File: config.mk
export PLATFORM = ihp-sg13g2
export DESIGN_NAME = tables_sweep
export DESIGN_NICKNAME = d
export VERILOG_FILES = /design/src/rtl/tables_sweep.sv
export SDC_FILE = /design/constraint.sdc
export NUM_CORES = 1
export LEC_CHECK = 0
export BUFFER_PORTS_ARGS = -buffer_cell sg13g2_buf_2
export CAP_MARGIN = 20
export CORE_UTILIZATION = 46
export DETAILED_ROUTE_END_ITERATION = 8
export GPL_ROUTABILITY_DRIVEN = 1
export PLACE_DENSITY = 0.82
export SLEW_MARGIN = 20
export SYNTH_ARGS = -nofsm -noshare
export SYNTH_HDL_FRONTEND = slang
export SYNTH_SLANG_ARGS = --single-unit
File: constraint.sdc
create_clock -name clk -period 1.3 [get_ports clk]
set_clock_uncertainty 0.2 [all_clocks]
set_input_delay 0.26 -clock clk [delete_from_list [all_inputs] [get_ports clk]]
set_output_delay 0.26 -clock clk [all_outputs]
set_load 0.02 [all_outputs]
File: src/rtl/tables_sweep.sv
// tables_sweep: walks all eight {w,x,y} vectors into a 3-input combinational
// unit, samples its z response after a settle time, and compares each sample
// against the EXPECT truth table.
// Optional build macro: TABLES_SWEEP_STOP_EN stops the sweep at the first mismatch.
//
//   state    | meaning
//   ---------+---------------------------------------------------------
//   S_IDLE   | results held, waiting for start
//   S_DRIVE  | vector idx applied; hold counts down, z sampled at hold==0
//   S_FINISH | one cycle: done pulse, pass valid, then back to idle
module tables_sweep #(
    parameter logic [7:0]  EXPECT = 8'hE8,
    parameter int unsigned SETTLE = 2
) (
    input  logic       clk,
    input  logic       rst,
    input  logic       start,
    input  logic       z,
    output logic       w,
    output logic       x,
    output logic       y,
    output logic       busy,
    output logic       done,
    output logic       pass,
    output logic [3:0] err_count,
    output logic [2:0] first_fail,
    output logic [7:0] captured
);

    localparam logic [3:0] SETTLE_L = 4'(SETTLE);

    typedef enum logic [1:0] {S_IDLE, S_DRIVE, S_FINISH} state_t;

    state_t     state_q, state_d;
    logic [2:0] idx_q, idx_d;
    logic [3:0] hold_q, hold_d;
    logic [2:0] vec_q, vec_d;
    logic [3:0] err_q, err_d;
    logic [2:0] first_q, first_d;
    logic [7:0] cap_q, cap_d;
    logic       pass_q, pass_d;

    logic sample_edge;
    logic mismatch;
    logic stop_now;

    // Sample qualification and the end-of-sweep decision
    always_comb begin
        sample_edge = (state_q == S_DRIVE) && (hold_q == 4'd0);
        mismatch    = (z != EXPECT[idx_q]);
`ifdef TABLES_SWEEP_STOP_EN
        stop_now    = sample_edge && (mismatch || (idx_q == 3'd7));
`else
        stop_now    = sample_edge && (idx_q == 3'd7);
`endif
    end

    // State and datapath registers, synchronous reset
    always_ff @(posedge clk) begin
        if (rst) begin
            state_q <= S_IDLE;
            idx_q   <= 3'd0;
            hold_q  <= 4'd0;
            vec_q   <= 3'd0;
            err_q   <= 4'd0;
            first_q <= 3'd0;
            cap_q   <= 8'd0;
            pass_q  <= 1'b0;
        end else begin
            state_q <= state_d;
            idx_q   <= idx_d;
            hold_q  <= hold_d;
            vec_q   <= vec_d;
            err_q   <= err_d;
            first_q <= first_d;
            cap_q   <= cap_d;
            pass_q  <= pass_d;
        end
    end

    // Next-state logic
    always_comb begin
        state_d = state_q;
        case (state_q)
            S_IDLE:   if (start) state_d = S_DRIVE;
            S_DRIVE:  if (stop_now) state_d = S_FINISH;
            S_FINISH: state_d = S_IDLE;
            default:  state_d = S_IDLE;
        endcase
    end

    // Datapath: vector stepping, settle countdown, capture and scoring
    always_comb begin
        idx_d   = idx_q;
        hold_d  = hold_q;
        vec_d   = vec_q;
        err_d   = err_q;
        first_d = first_q;
        cap_d   = cap_q;
        pass_d  = pass_q;
        if (state_q == S_IDLE && start) begin
            idx_d  = 3'd0;
            hold_d = SETTLE_L;
            vec_d  = 3'd0;
            err_d  = 4'd0;
            cap_d  = 8'd0;
            pass_d = 1'b0;
        end else if (state_q == S_DRIVE) begin
            if (!sample_edge) begin
                hold_d = hold_q - 4'd1;
            end else begin
                cap_d[idx_q] = z;
                if (mismatch) begin
                    err_d = err_q + 4'd1;
                    // first_fail keeps the lowest failing index of this sweep
                    if (err_q == 4'd0) first_d = idx_q;
                end
                if (stop_now) begin
                    // the vector stays on the pins through FINISH
                    pass_d = (err_d == 4'd0);
                end else begin
                    idx_d  = idx_q + 3'd1;
                    vec_d  = idx_q + 3'd1;
                    hold_d = SETTLE_L;
                end
            end
        end
    end

    // Outputs decoded from state and registers
    always_comb begin
        busy       = (state_q == S_DRIVE);
        done       = (state_q == S_FINISH);
        {w, x, y}  = vec_q;
        pass       = pass_q;
        err_count  = err_q;
        first_fail = first_q;
        captured   = cap_q;
    end

endmodule

== After elaboration in Yosys (flattened, before gate mapping) ==
Memory sizes are Yosys's and may differ from the RTL's. A register that Yosys moved wholly into a read port is not among the register bits.
Index checks and enable logic that the tools add are counted.
Operators by class
  add/subtract/negate cells: 3
  multiply operators: 0
  divide/modulo/power cells: 0
  $lt $le $gt $ge: 2
  equality and inequality tests: 8
  shifts and indexed selects: 0
  mux-type cells: 17
  bitwise logic cells: 2
  reductions and logical operators: 17
Operators with widths (number)
  two-way mux 4 bit: 6
  logical NOT 4 bit: 3
  bitwise mux 8 bit: 1
  two-way mux 2 bit: 4
  AND reduction 2 bit: 4
  two-way mux 3 bit: 2
  AND reduction 3 bit: 2
  AND reduction 5 bit: 1
  adder 4 x 1 -> 4 bit, second input constant: 1
  logical AND 1 bit: 4
  < comparator 3 x 4 -> 1 bit, second input constant: 1
  inequality test 2 bit, second input constant: 2
  case mux 2 bit (2 select lines): 1
  subtractor 4 x 1 -> 4 bit, second input constant: 1
  adder 3 x 1 -> 3 bit, second input constant: 1
  demux 1 bit (select 3 bit): 1
  equality test 3 bit, second input constant: 1
  greater-or-equal comparator 3 x 1 -> 1 bit, second input constant: 1
  inequality test 3 x 2 -> 1 bit, second input constant: 1
  equality test 2 x 1 -> 1 bit, second input constant: 1
  equality test 2 bit, second input constant: 1
  logical NOT 2 bit: 1
  two-way mux 1 bit: 2
  inequality test 2 x 1 -> 1 bit, second input constant: 1
  4 further kinds: 5
Storage, ports and cells
  bits in registers: 25
  latch bits: 0
  bits in writable memories: 0
  memory bits (read-only): 8
  input bits: 4
  word-level logic and storage cells: 58
  memories: 1
Memory list
  (name not given): words 8, bits a word 1, read ports 1, clocked after Yosys merged registers in 1, write ports 0, line 50  | mismatch = (z != EXPECT[idx_q]);

== Depth between registers and ports, before layout ==
Gate-level depths: netlist (run 1).
  depth after elaboration: 8
  gate-level depth with buffers: 6

== Worst setup path after synthesis (run 1) ==
Ideal clock, no wire load.
  path kind: register to register
  from: register state_q[1]
  to: register cap_q[3], in the netlist captured[3]
  library setup time: 122 ps
  arrival: 943 ps
  data required time: 978 ps
  slack: 35 ps
  stages on the path, launching flop included: 6
  clock period less this slack: 1265 ps
  cell sequence: dfrbpq_1 nand2b_2 inv_4 nand4_1 nor2_1 mux2_1
On the way
  word-level cells in the longest chain between the ends: 3
  elaborated cells on any way between the ends: 6
  classes of those cells: eq/ne (1); reduce/logical (5)
RTL lines
  start, declared: line 34  | state_t state_q, state_d;
  start signal, assigned: line 70  | state_q <= state_d;
  equality test 2 x 1 -> 1 bit (*)
  via busy: line 22  | output logic busy,
  logical AND 1 bit: line 49  | sample_edge = (state_q == S_DRIVE) && (hold_q == 4'd0);
  AND reduction 2 bit (no line) (*)
  end signal, assigned: line 76  | cap_q <= cap_d;
  end, declared: line 40  | logic [7:0] cap_q, cap_d;
The timed path passes the listed nets; every way through them passes the cells marked *.
A chain may end at the register's enable or synchronous reset.

== Worst setup path after layout (run 1) ==
  from: register hold_q[1]
  to: register first_q[1], in the netlist first_fail[1]
On the way
  word-level cells in the longest chain between the ends: 3
RTL lines
  start, declared: line 36  | logic [3:0] hold_q, hold_d;
  start signal, assigned: line 72  | hold_q <= hold_d;
  logical NOT 4 bit: line 49
  logical AND 1 bit: line 49
  AND reduction 5 bit (no line)
  end signal, assigned: line 75  | first_q <= first_d;
  end, declared: line 39  | logic [2:0] first_q, first_d;
Every way passes these cells.

==> results.py, run 1 <==
metrics = {
    "detailed_routing": {
        "vias": 1173,
        "dr_wl_metal4_um": 113,
        "avgRoutedWirePerCell_um": 21.1,
        "drt_iter0_drc": 57,
        "drtAntennaViolNets": 0,
        "wl_metal3_um": 1700,
        "via_per_inst": 5.56,
        "drc_errors": 0,
        "finalWirelength_um": 4460,
        "routedLengthmetal2_um": 2640,
        "first_pass_iters": 4,
    },
    "logic_synthesis": {
        "synthMuxAreaShare_pct": 5.33,
        "syn_area_um2": 2380,
        "synthXorXnorAreaFrac_pct": 1.83,
        "synth_top_area_share_pct": 53.5,
        "synth_area_leaders": "dfrbpq_1 (53%), o21ai_1 (6.1%), mux2_1 (5.3%)",
        "synthSimpleGateAreaFrac_pct": 24.7,
        "ys_warn_count": 1,
        "synth-compound-area-share_pct": 12.1,
        "synth_cells": 134,
        "synth_area_per_cell_um2": 17.8,
        "synth_comb_area_leader": "simple AND/OR/NAND/NOR gates",
        "synth_seq_cells": 26,
        "synth_seq_area_share_pct": 53.5,
        "ys_types": 30,
        "synth_top_area_cell": "dfrbpq_1",
    },
    "cells_and_area": {
        "utilization_pct": 62.5,
        "num_antenna_cells": 0,
        "area_delta_synth_final_pct": 27.7,
        "nFillCells": 267,
        "finalNonFillerCells": 211,
        "fin_nets": 215,
        "layout.cells.most_common": "buf_2",
        "drive_gt1_share_pct": 21.8,
        "most-common-layout-cells": "buf_2 (28), tiehi (26), dfrbpq_1 (24)",
    },
    "place": {
        "io_buffers": 24,
        "dp.cells": 198,
        "place_congestion": 0.474,
        "dp_hpwl_um": 3470,
    },
    "run_status": {
        "status": "completed",
    },
    "sta": {
        "slew_headroom_pct": 89.3,
        "drv_fanout": 0,
        "period_share_pct": 94.3,
        "finalHoldViolations": 0,
        "fmax_mhz": 816,
        "fin_crit_ns": 1.23,
        "setup-violations-final": 0,
        "worst_pin_slew_ns": 0.268,
        "maxSlewViolCount": 0,
        "setup-tns-final_ns": 0,
    },
    "global_routing": {
        "grt_pass1_vias": 1160,
        "grt_pass1_wl_um": 7240,
        "antenna_found_initial": 0,
        "grt_usage_pct": 5.83,
        "overflow": 0,
        "grt_max_degree": 9,
    },
    "clock_tree": {
        "cts-root-buf": "buf_4",
        "clock_latency_ns": 0.20,
        "cts_buffers": 5,
        "cts_sinks": 26,
        "cts_htree_levels": 2,
        "path_clk_slew_ns": 0.05,
        "clockBufferDepth": 2,
        "cts_tree": "done",
        "hold_buffers": 0,
    },
    "pwr": {
        "p_leak_uw": 0.126,
        "combPwrFrac_pct": 7.1,
        "peakVddDrop_mv": 2.60,
        "p_per_area_nw_per_um2": 504,
        "p_int_uw": 1280,
        "netSwitchingFraction_pct": 16.4,
        "p_switching_uw": 252,
        "power_frac_clock_pct": 21.1,
        "power_frac_seq_pct": 71.8,
    },
    "floorplan": {
        "die_y_um": 107,
        "rows": 18,
        "dieArea_um2": 11400,
        "coreArea_um2": 4870,
        "die_w_um": 107,
        "initial_utilization_pct": 49.0,
        "io_pins": 25,
        "tap_cells": 0,
    },
    "worst_setup_path": {
        "endpoint_kind": "flip-flop",
        "start_kind": "flip-flop",
        "regToRegStartpoint": "hold_q[1]",
        "reg2regPathDepth": 5,
        "rrSetupSlack_ns": 0.07,
        "r2r_end": "first_fail[1]",
        "crit_required_ns": 1.17,
        "crit_fanout": 5,
        "crit_arrival_ns": 1.10,
        "path_class": "reg2reg",
    },
    "min_path": {
        "hp-start": "captured[7]",
        "hold_path_end": "captured[7]",
        "hold_class": "reg2reg",
        "min_path_cells": 2,
    },
    "run": {
        "cap_violations": 0,
    },
}
-- Yosys cell counts --
master	instances
a21o_1	3
a21oi_1	10
a221oi_1	1
and2_1	10
and3_1	3
and4_1	1
buf_1	3
dfrbpq_1	26
inv_1	4
inv_4	1
mux2_1	7
nand2_1	6
nand2b_1	2
nand2b_2	1
nand3_1	7
nand3b_1	1
nand4_1	5
nor2_1	5
nor2_2	2
nor2b_1	4
nor3_1	5
nor3_2	2
nor4_1	1
o21ai_1	16
or3_1	2
or3_2	1
or4_1	1
tiehi	1
xnor2_1	2
xor2_1	1
-- worst max-delay path, stage by stage (launching register included) --
cell	delay, ns
dfrbpq_1	0.21
nor2_2	0.11
buf_1	0.12
and4_2	0.23
nand3_1	0.12
a21oi_1	0.10
-- power groups by stage --
stage / Clock, µW / Combinational (µW) / Sequential [µW]
5_1_grt: 365 / 122 / 1100
6_report: 324 / 108 / 1100
4_1_cts: 332 / 98.8 / 1100
3_3_place_gp: 0 / 94.7 / 1120
2_1_floorplan: 0 / 59.6 / 1120
3_5_place_dp: 0 / 98.4 / 1120
-- timing repair --
| action | 4_1_cts | 5_1_grt |
|---|---|---|
| setup buffers | 1 | 5 |
| gates resized for setup | 0 | 5 |
| hold endpoints to repair | 0 | 0 |
| pin swaps | 0 | 1 |
| setup endpoints to repair | 1 | 13 |
-- area by class of cell --
type | instances | area [µm²] | area share, %
inverter | 5 | 32.7 | 1.07
timing repair buffer | 48 | 406 | 13.4
clock inverter | 2 | 10.9 | 0.358
clock buffer | 5 | 72.6 | 2.39
tie | 26 | 189 | 6.20
sequential | 26 | 1280 | 42.0
multi-input combinational | 99 | 1050 | 34.6
-- stage by stage --
| step | area, µm² | setup WS (ns) | power (µW) | hold slack, ns |
|---|---|---|---|---|
| after floorplan | 2560 | 0.0353 | 1180 | 0.0702 |
| after global placement | 2900 | 0.0382 | 1210 | 0.0776 |
| after detailed placement | 2900 | -0.00472 | 1210 | 0.0813 |
| after CTS | 3000 | 0.00271 | 1530 | 0.0875 |
| after global routing | 3040 | -0.000145 | 1590 | 0.0958 |
| final | 3040 | 0.0745 | 1530 | 0.0926 |
-- layer usage --
metal	share of wire [%]	global-route usage [%]	vias to the layer above
Metal1	-	-	627
Metal2	59	16.7	519
Metal3	38	7.72	27
Metal4	2.5	0	0
Metal5	0	0	-
-- sequential cells by signal, summed over array words and instances, names as in the netlist, named ones only --
register / flops
captured: 8
err_count: 4
hold_q: 4
first_fail: 3
vec_q: 3
state_q: 2
pass: 1
-- worst max path at each step --
stage,startpoint,endpoint,slack [ns],cells past startpoint
global route,hold_q[1],err_count[1],-0.0001,5
global placement,z,err_count[3],0.04,6
finish,hold_q[1],first_fail[1],0.07,5
CTS,state_q[0],first_fail[1],0.003,6
floorplan,state_q[1],captured[3],0.04,5
detailed placement,z,err_count[3],-0.005,6
-- kinds of logic after synthesis --
logic type | Yosys count
DFF | 26
AOI/OAI and AO/OA | 30
other | 1
and+or+nand+nor | 59
buffers and inverters | 8
xor gates and xnor gates | 3
muxes | 7
(Power assumes the default switching activity.)
==> run 2: changes to the inputs <==
BUFFER_PORTS_ARGS = -buffer_cell sg13g2_buf_1   (was -buffer_cell sg13g2_buf_2)
CTS_BUF_LIST = sg13g2_buf_2   (was unset)
==> results.py, run 2 (synthesis results as in run 1) <==
metrics = {
    "run_status": {
        "status": "completed",
    },
    "cells_and_area": {
        "num_antenna_cells": 0,
        "largest_register_ff_count": 8,
        "layout.cells.most_common": "buf_1",
        "area_delta_synth_final_pct": 23.6,
        "drive_gt1_share_pct": 10.6,
        "fin_nets": 211,
        "nFillCells": 269,
        "most-common-layout-cells": "buf_1 (39), tiehi (26), dfrbpq_1 (25)",
    },
    "place": {
        "dp_hpwl_um": 3520,
        "place_congestion": 0.474,
        "place_ws_ns": -0.00328,
        "io_buffers": 24,
    },
    "detailed_routing": {
        "top_layer": "Metal5",
        "drtAntennaViolNets": 0,
        "drc_errors": 0,
        "via_per_inst": 5.74,
        "first_pass_iters": 4,
        "wl_metal3_um": 1790,
        "routedLengthmetal2_um": 2600,
        "avgRoutedWirePerCell_um": 21.9,
        "dr_wl_metal4_um": 133,
        "drt_iter0_drc": 81,
        "finalWirelength_um": 4530,
        "vias": 1188,
    },
    "pwr": {
        "p_per_area_nw_per_um2": 489,
        "p_leak_uw": 0.130,
        "p_total_uw": 1440,
        "peakVddDrop_mv": 5.87,
    },
    "clock_tree": {
        "cts_sinks": 26,
        "cts_tree": "done",
        "hold_buffers": 0,
        "cts-root-buf": "buf_2",
        "cts_buffers": 5,
        "clock_latency_ns": 0.21,
        "cts_htree_levels": 2,
        "clockBufferDepth": 2,
        "path_clk_slew_ns": 0.07,
    },
    "global_routing": {
        "grt_pass1_wl_um": 7320,
        "antenna_found_initial": 0,
        "grt_usage_pct": 5.92,
        "grt_max_degree": 9,
        "overflow": 0,
        "grt_pass1_vias": 1215,
    },
    "sta": {
        "period_share_pct": 97.6,
        "slew_headroom_pct": 88.8,
        "fin_crit_ns": 1.27,
        "drv_fanout": 0,
        "fmax_mhz": 788,
        "layout_setup_ws_ns": 0.0307,
        "setup-violations-final": 0,
        "maxSlewViolCount": 0,
        "finalHoldViolations": 0,
        "worst_pin_slew_ns": 0.280,
    },
    "worst_setup_path": {
        "crit_required_ns": 1.18,
        "crit_arrival_ns": 1.15,
        "crit_fanout": 6,
        "path_class": "reg2reg",
        "endpoint_kind": "flip-flop",
        "start_kind": "flip-flop",
    },
    "run": {
        "cap_violations": 0,
    },
    "floorplan": {
        "rows": 18,
        "dieArea_um2": 11400,
        "die_w_um": 107,
        "die_y_um": 107,
        "io_pins": 25,
        "initial_utilization_pct": 49.0,
        "coreArea_um2": 4870,
        "tap_cells": 0,
    },
    "min_path": {
        "hold_class": "in2reg",
    },
}
-- run 2: cell count changes in the layout (fill, tap and decap cells not counted) --
cell | previous run | this run
buf_1 | 19 | 39
buf_2 | 28 | 9
buf_4 | 6 | 1
dfrbpq_1 | 24 | 25
dfrbpq_2 | 2 | 1
nor2_1 | 5 | 4
nor2_2 | 2 | 3
-- run 2: worst max-delay path, cell delays in order (launching register included) --
cell and delay [ns]:
dfrbpq_1 0.19, nand2b_2 0.16, inv_4 0.06, buf_1 0.11, and4_2 0.22, nand3_1 0.11
a21oi_1 0.10
-- run 2: final timing paths --
| kind | startpoint | endpoint | slack (ns) | depth (start not counted) |
|---|---|---|---|---|
| worst max register to register | state_q[1] | first_fail[0] | 0.03 | 6 |
| worst min-delay path | start | state_q[0] | 0.07 | 3 |
| worst max-delay path | state_q[1] | first_fail[0] | 0.03 | 6 |
| worst min register to register | captured[7] | captured[7] | 0.11 | 2 |
-- run 2: layer usage --
metal   up-vias  track usage [%]
Metal1      617                -
Metal2      541             16.4
Metal3       28             8.31
Metal4        2                0
Metal5        -                0
-- run 2: final cells by class --
cell class | count | area (µm²) | share of cell area [%]
Sequential cell | 26 | 1280 | 43.3
Tie cell | 26 | 189 | 6.41
Multi-Input combinational cell | 99 | 1060 | 35.9
Clock buffer | 5 | 45.4 | 1.54
Inverter | 5 | 32.7 | 1.11
Timing Repair Buffer | 44 | 334 | 11.3
Clock inverter | 2 | 10.9 | 0.370
-- run 2: power by group --
part	total, µW	internal [µW]	switching (µW)
Sequential	1090	1080	8.03
Clock	243	82.1	161
Combinational	103	35.3	67.8
Total	1440	1200	237
-- run 2: repair_timing --
action                                 CTS  global route
setup buffers                            0             2
setup endpoints to repair                0            15
resized for setup                        0             6
endpoints found under the hold margin    0             0
-- run 2: through the flow --
stage | hold slack (ns) | TNS [ns] | util (%) | cell area [µm²] | std cells
after global routing | 0.0821 | -0.158 | 60.5 | 2940 | 207
after global placement | 0.0744 | 0 | 58.7 | 2860 | 198
after CTS | 0.0616 | 0 | 59.9 | 2910 | 205
after detailed placement | 0.0915 | -0.00328 | 58.7 | 2860 | 198
final | 0.0743 | 0 | 60.5 | 2940 | 207
after floorplan | 0.0702 | 0 | - | 2560 | 159
==> run 3: changes to the inputs <==
RECOVER_POWER = 50   (was unset)
==> results.py, run 3 (synthesis results as in run 1) <==
metrics = {
    "sta": {
        "drv_fanout": 0,
        "slew_headroom_pct": 89.0,
        "fmax_mhz": 782,
        "worst_pin_slew_ns": 0.276,
        "finalHoldViolations": 0,
        "setup-violations-final": 0,
        "period_share_pct": 98.3,
        "holdWs_ns": 0.0760,
        "maxSlewViolCount": 0,
        "fin_crit_ns": 1.28,
    },
    "cells_and_area": {
        "utilization_pct": 60.5,
        "drive_gt1_share_pct": 10.1,
        "most-common-layout-cells": "buf_1 (40), tiehi (26), dfrbpq_1 (25)",
        "fin_nets": 211,
        "num_antenna_cells": 0,
        "layout.cells.most_common": "buf_1",
        "area_delta_synth_final_pct": 23.5,
        "largest_register_ff_count": 8,
        "regArea_um2": 1280,
        "multi_input_area_um2": 1060,
        "nFillCells": 270,
    },
    "clock_tree": {
        "path_clk_slew_ns": 0.07,
        "cts_buffers": 5,
        "cts_htree_levels": 2,
        "cts_sinks": 26,
        "cts-root-buf": "buf_2",
        "cts_tree": "done",
        "clock_latency_ns": 0.20,
        "clockBufferDepth": 2,
    },
    "run_status": {
        "status": "completed",
    },
    "detailed_routing": {
        "avgRoutedWirePerCell_um": 22.0,
        "via_per_inst": 5.70,
        "drtAntennaViolNets": 0,
        "drc_errors": 0,
        "drt_iter0_drc": 74,
        "vias": 1179,
        "first_pass_iters": 4,
        "finalWirelength_um": 4550,
    },
    "worst_setup_path": {
        "critPathMaxStageDelay_ns": 0.22,
        "crit_required_ns": 1.18,
        "crit_fanout": 6,
        "endpoint_kind": "flip-flop",
        "path_class": "reg2reg",
        "cp_cell_sequence": "nand2b_2, inv_4, buf_1, and4_2, nand3_1, a21oi_1",
        "crit_arrival_ns": 1.15,
        "slowest_stage": "and4_2",
        "start_kind": "flip-flop",
    },
    "floorplan": {
        "die_w_um": 107,
        "initial_utilization_pct": 49.0,
        "die_y_um": 107,
        "io_pins": 25,
        "rows": 18,
        "tap_cells": 0,
        "coreArea_um2": 4870,
        "dieArea_um2": 11400,
    },
    "global_routing": {
        "grt_usage_pct": 5.92,
        "grt_pass1_vias": 1215,
        "antenna_found_initial": 0,
        "grt_pass1_wl_um": 7320,
        "grt_max_degree": 9,
        "overflow": 0,
    },
    "pwr": {
        "peakVddDrop_mv": 5.87,
        "p_per_area_nw_per_um2": 489,
        "p_leak_uw": 0.130,
    },
    "place": {
        "place_congestion": 0.474,
        "dp_hpwl_um": 3520,
        "io_buffers": 24,
    },
    "min_path": {
        "hold_class": "in2reg",
    },
    "run": {
        "cap_violations": 0,
    },
}
run 3: cell types whose count changed in the layout (fill, tap and decap cells not counted):
cell,previous run,this run
buf_1,39,40
buf_2,9,8
run 3: power by group:
group	internal [µW]	total, µW	switching, µW
Combinational	35.2	103	68.1
Clock	82.1	243	161
Sequential	1080	1090	8.02
run 3: layout make-up:
class	count	share of cell area [%]
Sequential cell	26	43.3
Tie cell	26	6.41
Multi-Input combinational cell	99	35.9
Inverter	5	1.11
Timing Repair Buffer	44	11.3
Clock inverter	2	0.370
Clock buffer	5	1.54
run 3: worst max-delay path, delay by kind of cell (launching register included):
| family | cells | cell delay (ns) |
|---|---|---|
| AND/OR/NAND/NOR | 3 | 0.50 |
| flip-flops | 1 | 0.19 |
| buffers and inverters | 2 | 0.18 |
| AO/OA/AOI/OAI | 1 | 0.10 |
run 3: through the flow:
| stage | std cells | instance area (µm²) | setup slack, ns | total power, µW | TNS (ns) |
|---|---|---|---|---|---|
| after global placement | 198 | 2860 | 0.0320 | 1210 | 0 |
| after global routing | 207 | 2940 | -0.0285 | 1490 | -0.158 |
| after floorplan | 159 | 2560 | 0.0353 | 1180 | 0 |
| after CTS | 205 | 2910 | 0.00855 | 1450 | 0 |
| after detailed placement | 198 | 2860 | -0.00328 | 1210 | -0.00328 |
| final | 207 | 2940 | 0.0216 | 1440 | 0 |
run 3: what timing repair did:
action                                  CTS  global route
gates resized for setup                   0             6
setup buffers                             0             2
hold buffers                              0             0
endpoints found under the setup margin    0            15
run 3: per-layer routing:
layer   track usage (%)  vias up  wire length, µm
Metal1                -      615                -
Metal2             16.4      540             2630
Metal3             8.31       24             1800
Metal4                0        0              122
Metal5                0        -                0
run 3: worst paths after layout:
check / start / to / slack, ns / cells after the start
setup / recovery: state_q[1] / first_fail[0] / 0.02 / 6
hold / removal: start / state_q[0] / 0.08 / 3
setup reg to reg: state_q[1] / first_fail[0] / 0.02 / 6
hold reg to reg: captured[4] / captured[4] / 0.11 / 2
